<file path="src/rtl/step_decoder.sv">
// ---------------------------------------------------------------------------
// step_decoder : registered control-step counter with one-hot T-state strobes
// Optional macro STEP_DECODER_TERM_EN adds a programmable terminal step. Rev 1.0
// ---------------------------------------------------------------------------
`default_nettype none

module step_decoder #(
  parameter int SEL_W = 3
) (
  input  logic                  clk,
  input  logic                  rst,
  input  logic                  adv,
  input  logic                  clr,
  input  logic                  load,
  input  logic [SEL_W-1:0]      sel_in,
  input  logic                  oe,
`ifdef STEP_DECODER_TERM_EN
  input  logic [SEL_W-1:0]      term,
`endif
  output logic [2**SEL_W-1:0]   m,
  output logic [SEL_W-1:0]      step,
  output logic                  wrap
);

  localparam logic [SEL_W-1:0] C_ONE  = SEL_W'(1);
  localparam logic [SEL_W-1:0] C_ONES = '1;

  logic [SEL_W-1:0] r_step;
  logic             r_wrap;
  logic [SEL_W-1:0] w_last;

`ifdef STEP_DECODER_TERM_EN
  assign w_last = term;
`else
  assign w_last = C_ONES;
`endif

  always_ff @(posedge clk) begin
    if (rst) begin
      r_step <= '0;
      r_wrap <= 1'b0;
    end else if (clr) begin
      r_step <= '0;
      r_wrap <= 1'b0;
    end else if (load) begin
      r_step <= sel_in;
      r_wrap <= 1'b0;
    end else if (adv) begin
      // a loaded step above the terminal value rolls over silently
      if (r_step == w_last) begin
        r_step <= '0;
        r_wrap <= 1'b1;
      end else begin
        r_step <= r_step + C_ONE;
        r_wrap <= 1'b0;
      end
    end else begin
      r_wrap <= 1'b0;
    end
  end

  always_comb begin
    m = '0;
    if (oe) m[r_step] = 1'b1;
  end

  assign step = r_step;
  assign wrap = r_wrap;

endmodule

`default_nettype wire

</file>
<file path="config.mk">
export PLATFORM = asap7
export DESIGN_NAME = step_decoder
export DESIGN_NICKNAME = d
export VERILOG_FILES = /design/src/rtl/step_decoder.sv
export SDC_FILE = /design/constraint.sdc
export NUM_CORES = 1
export LEC_CHECK = 0
export BUFFER_PORTS_ARGS = -buffer_cell BUFx2_ASAP7_75t_R
export CORE_AREA = 2 2 6.1 6.3
export CORNER = TC
export CTS_CLUSTER_SIZE = 24
export DETAILED_ROUTE_END_ITERATION = 12
export DIE_AREA = 0 0 8.1 8.3
export PLACE_DENSITY = 0.58
export SLEW_MARGIN = 25
export SYNTH_ARGS = -nofsm -noshare
export SYNTH_HDL_FRONTEND = slang
export SYNTH_SLANG_ARGS = --single-unit
</file>
<file path="constraint.sdc">
# times in ps, capacitances in fF
create_clock -name clk -period 400 [get_ports clk]
set_input_delay 40 -clock clk [delete_from_list [all_inputs] [get_ports clk]]
set_output_delay 40 -clock clk [all_outputs]
set_load 5 [all_outputs]
</file>
==> results.cfg, run 1 <==
[timing]
fin_skew_ps = 1.45
rsz0062_at_grt = false
max_freq_mhz = 3710
relSlewSlack_pct = 57.8
slew_violations = 0
tightest_slew_ps = 135
fin_tns_setup_ps = 0
finalHoldViolCount = 0
period_minus_slack_ps = 270
setup_violations = 0
period_share_pct = 67.4
layout_setup_ws_ps = 130

[clock_network]
cts_tree = built
clock_latency_ps = 34
root_buffer = BUFx2
cts_buffers = 3
holdBufCountCts = 0
cts.sinks = 4
clk_path_buf_depth = 2
postCtsSetupRepairBufs = 0
cts-resized-gates = 0
path_clk_slew_ps = 10
cts-htree-levels = 1

[route]
wl_per_cell_um = 1.39
drt_wl_total_um = 122
drtPass1Iterations = 2
vias = 404
drc = 0
wl_m4_um = 19
viasPerCell = 4.59
first_iter_violations = 4
ant_nets = 0
route.m3.wl_um = 43
wl_m2_um = 51

[layout]
fill_cells = 101
area_growth_pct = 45.2
final_cell_mix = BUFx2, AND4x2, INVx1, DFFHQNx1, AND2x2
layout-drive-gt1-share_pct = 65.5
final_core_util_pct = 42.5
n_antenna_cell = 0
final_common_cell = BUFx2
layout.nets = 69

[setup_path]
crit_path_max_fanout = 9
r2r_setup_slack_ps = 196
crit_arrival_ps = 230
critical_path_class = register to output port
crit_start = step[0]
r2r_start = step[0]
cp.required_ps = 360
endpoint_kind = output port
r2r_end = step[0]
crit_path_end = m[0]
ff2ff_path_depth = 3
crit_path_start_kind = register

[global_routing]
grt_pass1_wl_um = 196
grt_max_degree = 10
grt_pass1_vias = 393
grt_util_all_layers_pct = 2.40
gr-total-overflow = 0

[yosys]
synth.avg_cell_area_um2 = 0.128
ys_seq_area_share_pct = 24.6
syn_nets = 46
yosysWarnings = 1
ys_ff_latch = 4
synthCells = 37
yosysUniqueCellTypes = 21
synthesis.area_um2 = 4.74

[job]
drv_cap = 0

[min_path]
min_path_type = input pin to register

[pwr]
pwr-share-comb_pct = 25.3
power_density_mw_per_mm2 = 5040
pwr-share-seq_pct = 39.9
vdd_drop_max_uv = 856
internal_power_mw = 0.0242
p_clk_share_pct = 34.8
switching_share_pct = 30.1
power_switching_mw = 0.0104
p_leak_nw = 6.10

[floorplanning]
core_um2 = 16.2
die_w_um = 8.10
io_pins = 21
num_rows = 15
die_h_um = 8.30
die-area_um2 = 67.2
initial_utilization_pct = 29.3

[placed_design]
finalWeightedCongestion = 0.470
dp_slack_ps = 167
port_buffers = 20
dp_hpwl_um = 107

[outcome]
status = completed
-- how the worst min path moves through the flow --
stage	startpoint	depth (start not counted)	end	slack, ps
final	rst	3	step[1]	41
after CTS	rst	3	step[1]	41
after global placement	rst	3	step[1]	77
after detailed placement	rst	3	step[1]	78
after global routing	adv	2	wrap	41
after floorplan	adv	1	wrap	50
-- cells by family after synthesis --
kind of cell           share of synthesized area (%)
AND/OR/NAND/NOR                                 41.5
buffers and inverters                           19.1
AO/OA/AOI/OAI                                   11.1
flip-flops                                      24.6
XOR/XNOR                                        3.69
-- synth_stat cells --
master,n,share of area [%]
AND4x2,6,15
DFFHQNx1,4,25
INVx1,4,3.7
AND2x2,3,5.5
AND3x1,2,3.7
AO21x1,2,3.7
OR4x1,2,4.3
AND4x1,1,2.2
AND5x1,1,2.5
AO211x2,1,4.9
AO32x1,1,2.5
BUFx12f,1,5.5
BUFx6f,1,3.1
INVx11,1,4.0
INVx2,1,1.2
INVx3,1,1.5
NOR2x1,1,1.8
NOR2x2,1,3.1
OR2x2,1,1.8
OR3x1,1,1.8
XNOR2x1,1,3.7
-- power groups by stage --
stage	clock network, mW	logic (mW)	registers [mW]
after global routing	0.0129	0.00922	0.0139
after floorplan	0	0.00724	0.0131
after global placement	0	0.00884	0.0141
after CTS	0.0122	0.00887	0.0138
after detailed placement	0	0.00884	0.0141
final	0.0121	0.00878	0.0138
-- through the flow --
step	std cells	instance area (µm²)	hold WS (ps)	power (mW)
5_1_grt	88	6.88	41.3	0.0361
3_3_place_gp	85	6.66	76.6	0.0229
4_1_cts	88	6.88	40.8	0.0350
3_5_place_dp	85	6.66	77.6	0.0229
6_report	88	6.88	41.3	0.0347
2_1_floorplan	37	4.74	49.6	0.0203
-- registers in the layout, summed over array words and instances, names as in the netlist --
name,count
wrap,1
step,3
-- per-layer routing --
metal	part of all wire, %	track usage, %	up-vias
M6	0	0	0
M2	42	4.91	192
M3	35	3.48	29
M5	5.7	1.80	0
M4	16	1.86	9
M7	0	0	-
M1	-	-	174
-- critical path: stages (launching register included) --
cell and delay [ps]:
DFFHQNx1 108, AND4x2 58, BUFx2 29
-- layout make-up --
| cell class | instances | area [µm²] | area share, % |
|---|---|---|---|
| Multi-Input combinational cell | 24 | 2.67 | 38.8 |
| Clock buffer | 3 | 0.219 | 3.18 |
| Inverter | 7 | 0.496 | 7.20 |
| Sequential cell | 4 | 1.17 | 16.9 |
| Timing Repair Buffer | 20 | 1.46 | 21.2 |
| Tap cell | 30 | 0.875 | 12.7 |
Note: power is estimated with default switching activity, not from simulation.
==> run 2: changes to the inputs <==
Settings changed: PLACE_DENSITY 0.58 to 0.6.
Clock period 400 ps to 215 ps, I/O delays scaled along.
==> run 2 against run 1 <==
Compared with the run above: non-clock buffer count increased by 5; worst hold slack got worse by 20 ps; count of clock-buffer cells in the layout unchanged; via count rose by 9.4%; critical endpoint is now m[3]; sequential power grew 75%; flip-flop and latch count is the same; register-to-register slack lost 160 ps; largest cell class unchanged; clock skew down 0.33 ps; combinational power grew 130%; critical path type unchanged; design area grew 8.7%; wire length is 0.82% higher.
==> results.cfg, run 2 (same netlist as run 1, synthesis figures left out) <==
[outcome]
status = completed

[global_routing]
grt_pass1_vias = 426
grt_pass1_wl_um = 192
grt_util_all_layers_pct = 2.42
grt_max_degree = 10
gr-total-overflow = 0

[setup_path]
ff2ff_path_depth = 3
crit_chain = NOR2x2 > AND3x1 > BUFx2
crit_cells = 3
critPathMaxStageDelay_ps = 77
cp_num_buf_inv = 1
crit_path_max_fanout = 7
r2r_start = step[1]
cp_top_family = flip-flops
crit_path_start_kind = register
cp.required_ps = 194
slowest_stage = DFFHQNx2
critical_path_class = register to output port
crit_start = step[1]
crit_arrival_ps = 187
endpoint_kind = output port

[route]
first_iter_violations = 6
ant_nets = 0
wl_m2_um = 35
drtPass1Iterations = 2
drc = 0
drt_wl_total_um = 123
route.m3.wl_um = 62
wl_m4_um = 16
viasPerCell = 4.75
maxUsedRoutingLayer = M5
vias = 442
wl_per_cell_um = 1.32

[clock_network]
holdBufCountCts = 0
cts_buffers = 3
path_clk_slew_ps = 9
root_buffer = BUFx2
cts.sinks = 4
clk_path_buf_depth = 2
cts-htree-levels = 1
cts_tree = built
clock_latency_ps = 34

[floorplanning]
initial_utilization_pct = 29.3
num_rows = 15
io_pins = 21
die-area_um2 = 67.2
core_um2 = 16.2
die_w_um = 8.10
die_h_um = 8.30

[layout]
layout-drive-gt1-share_pct = 69.8
largest_register_ffs = 3
n_antenna_cell = 0
final_cell_mix = BUFx2, AND4x2, BUFx3
final_common_cell = BUFx2
area_growth_pct = 57.8
post_layout_nonfiller_instances = 93
layout.nets = 74
final_area_um2 = 7.48

[placed_design]
finalWeightedCongestion = 0.487
dp_hpwl_um = 105
port_buffers = 20
place_inst = 86
place_area_um2 = 6.75

[timing]
period_share_pct = 97.1
rsz0062_at_grt = false
slew_violations = 0
fin_skew_ps = 1.12
fin_tns_setup_ps = 0
period_minus_slack_ps = 209
setup_violations = 0
max_freq_mhz = 4790
finalHoldViolCount = 0
tightest_slew_ps = 48.8
relSlewSlack_pct = 84.8

[job]
drv_cap = 0

[pwr]
p_leak_nw = 7.50
power_density_mw_per_mm2 = 8880
vdd_drop_max_uv = 1900
power_mw = 0.0665

[min_path]
min_path_type = input pin to register
hold_start = rst
hold_depth = 3
run 2: cell count changes in the layout (fill, tap and decap cells not counted), sizes merged:
cell	delta
BUF	+5
run 2: routing by layer:
layer / global-route usage (%) / vias up
M1: - / 184
M2: 3.46 / 207
M3: 4.69 / 34
M7: 0 / -
M6: 0 / 0
M4: 2.52 / 17
M5: 1.37 / 0
run 2: worst paths after layout:
path	end	slack, ps
hold reg to reg	wrap	78
setup reg to reg	step[2]	39
hold / removal	step[1]	21
setup / recovery	m[3]	6
run 2: repair_timing:
| action | CTS | global route |
|---|---|---|
| endpoints found under the setup margin | 6 | 8 |
| pin swaps | 0 | 0 |
| setup buffers | 1 | 3 |
| resized for setup | 2 | 6 |
| hold endpoints to repair | 0 | 0 |
run 2: worst min-delay path: stages:
cell	delay (ps)
BUFx2	15
NOR2x1	12
AND4x2	19
run 2: cell type report:
type / instances / area, µm²
multi-input combinational: 24 / 2.67
tap: 30 / 0.875
inverter: 7 / 0.496
clock buffer: 3 / 0.219
sequential: 4 / 1.18
timing repair buffer: 25 / 2.04
fill: 93 / 8.70
run 2: metrics by stage:
stage	hold WS [ps]	utilization [%]	setup slack [ps]
6_report	21.3	46.2	6.28
5_1_grt	22.4	46.2	0.296
4_1_cts	20.2	43.8	0.454
3_5_place_dp	59.1	41.7	31.5
3_3_place_gp	59.5	41.7	31.5
2_1_floorplan	31.1	-	44.1
run 2: power breakdown:
group / internal, mW / switching, mW / total (mW)
Clock: 0.0140 / 0.00835 / 0.0223
Sequential: 0.0233 / 0.000970 / 0.0242
Combinational: 0.00941 / 0.0104 / 0.0199
==> run 3: changes to the inputs <==
Settings changed: CELL_PAD_IN_SITES_DETAIL_PLACEMENT set to 0, CELL_PAD_IN_SITES_GLOBAL_PLACEMENT set to 1, CTS_BUF_LIST set to BUFx4_ASAP7_75t_R BUFx8_ASAP7_75t_R, PLACE_DENSITY 0.6 to 0.76.
==> run 3 against run 2 <==
Compared with the run above: final cell count increased by 1.1%; critical endpoint is now m[6]; total power increased by 16%; sequential share of layout area decreased by 0.51 points; worst hold slack got worse by 10 ps; the run now ends with setup timing unresolved; clock power increased by 48%; die area unchanged; wire length increased by 1.6%; critical path type unchanged.
==> results.cfg, run 3 (same netlist as run 1, synthesis figures left out) <==
[pwr]
pwr-share-seq_pct = 31.2
p_clk_share_pct = 42.6
switching_share_pct = 25.5
power_mw = 0.0774
pwr-share-comb_pct = 26.1
internal_power_mw = 0.0577
power_switching_mw = 0.0197
power_density_mw_per_mm2 = 10000
vdd_drop_max_uv = 3630
p_leak_nw = 8.15

[placed_design]
finalWeightedCongestion = 0.496
port_buffers = 20
dp_hpwl_um = 108
dp_slack_ps = 31.6

[layout]
layout.nets = 75
fill_cells = 89
largest_register_ffs = 3
n_antenna_cell = 0
final_core_util_pct = 47.7
area_growth_pct = 63.1
layout-drive-gt1-share_pct = 70.3
final_common_cell = BUFx2
final_cell_mix = BUFx2, BUFx3, AND4x2

[setup_path]
cp_top_family = flip-flops
r2r_start = step[1]
cp_num_buf_inv = 2
r2r_end = step[1]
critPathMaxStageDelay_ps = 77
cp.required_ps = 194
crit_start = step[1]
endpoint_kind = output port
slowest_stage = DFFHQNx2
crit_chain = INVx3 > AND4x2 > BUFx6f
crit_path_start_kind = register
r2r_setup_slack_ps = 36
ff2ff_path_depth = 4
crit_arrival_ps = 194
critical_path_class = register to output port
crit_path_max_fanout = 7

[timing]
slew_violations = 0
tightest_slew_ps = 47.6
fin_skew_ps = 0.703
fin_tns_setup_ps = -1.51
rsz0062_at_grt = true
setup_violations = 2
finalHoldViolCount = 0
layout_setup_ws_ps = -0.937
relSlewSlack_pct = 85.1
max_freq_mhz = 4630
period_share_pct = 100
period_minus_slack_ps = 216

[global_routing]
grt_util_all_layers_pct = 2.42
gr-total-overflow = 0
grt_pass1_vias = 426
grt_pass1_wl_um = 203
grt_max_degree = 9

[route]
vias = 452
first_iter_violations = 18
ant_nets = 0
drt_wl_total_um = 125
drc = 0
drtPass1Iterations = 2
viasPerCell = 4.81
wl_per_cell_um = 1.33

[clock_network]
holdBufCountCts = 0
clock_latency_ps = 44
clk_path_buf_depth = 2
cts_buffers = 3
cts.sinks = 4
path_clk_slew_ps = 10
cts-htree-levels = 1
cts_tree = built
root_buffer = BUFx4

[floorplanning]
initial_utilization_pct = 29.3
num_rows = 15
core_um2 = 16.2
die_h_um = 8.30
die_w_um = 8.10
die-area_um2 = 67.2
io_pins = 21

[min_path]
hold_depth = 3
hold_path_end = step[1]
hold_start = rst
min_path_type = input pin to register

[job]
drv_cap = 0

[outcome]
status = complete, but fails checks
violations = setup timing
-- run 3: changes by cell type in the layout (fill, tap and decap cells not counted), sizes merged --
cell	change
BUF	+1
-- run 3: worst register-to-register path: stages (launching register included) --
cell	delay [ps]
DFFHQNx2	77
INVx3	17
BUFx3	20
AO211x2	20
AND4x2	34
-- run 3: per-stage QoR --
step,std cells,hold slack (ps),instance area [µm²]
3_5_place_dp,86,59.8,6.75
2_1_floorplan,37,31.1,4.74
5_1_grt,94,13.0,7.73
6_report,94,11.3,7.73
3_3_place_gp,86,59.7,6.75
4_1_cts,93,11.6,7.61
-- run 3: power groups by stage --
stage                     logic [mW]  clock network (mW)  registers, mW
after CTS                     0.0197              0.0331         0.0242
final                         0.0202              0.0330         0.0242
after floorplan               0.0135                   0         0.0243
after detailed placement      0.0180                   0         0.0248
after global placement        0.0181                   0         0.0248
after global routing          0.0210              0.0342         0.0242
-- run 3: how the worst max path moves through the flow --
stage | cells past startpoint | to | slack, ps
final | 3 | m[6] | -0.9
after global routing | 3 | m[2] | -4
after CTS | 3 | m[2] | -3
after detailed placement | 3 | m[6] | 32
after global placement | 3 | m[6] | 31
after floorplan | 4 | step[1] | 44
-- run 3: timing repair --
| item | in CTS | in global routing |
|---|---|---|
| pin swaps | 2 | 1 |
| setup buffers | 4 | 1 |
| setup endpoints to repair | 8 | 6 |
| gates resized for setup | 11 | 2 |
-- run 3: metal layers --
metal	global-route usage [%]	wire, µm	up-vias
M3	4.83	62	33
M4	2.64	16	16
M2	3.67	36	217
M5	0.809	8	0
M6	0	0	0
M7	0	0	-
M1	-	-	186
-- run 3: layout make-up --
class                           count  area (µm²)  area share (%)
Clock buffer                        3       0.306            3.96
Tap cell                           30       0.875            11.3
Timing Repair Buffer               26        2.20            28.5
Multi-Input combinational cell     24        2.67            34.5
Inverter                            7       0.496            6.42
Sequential cell                     4        1.18            15.3
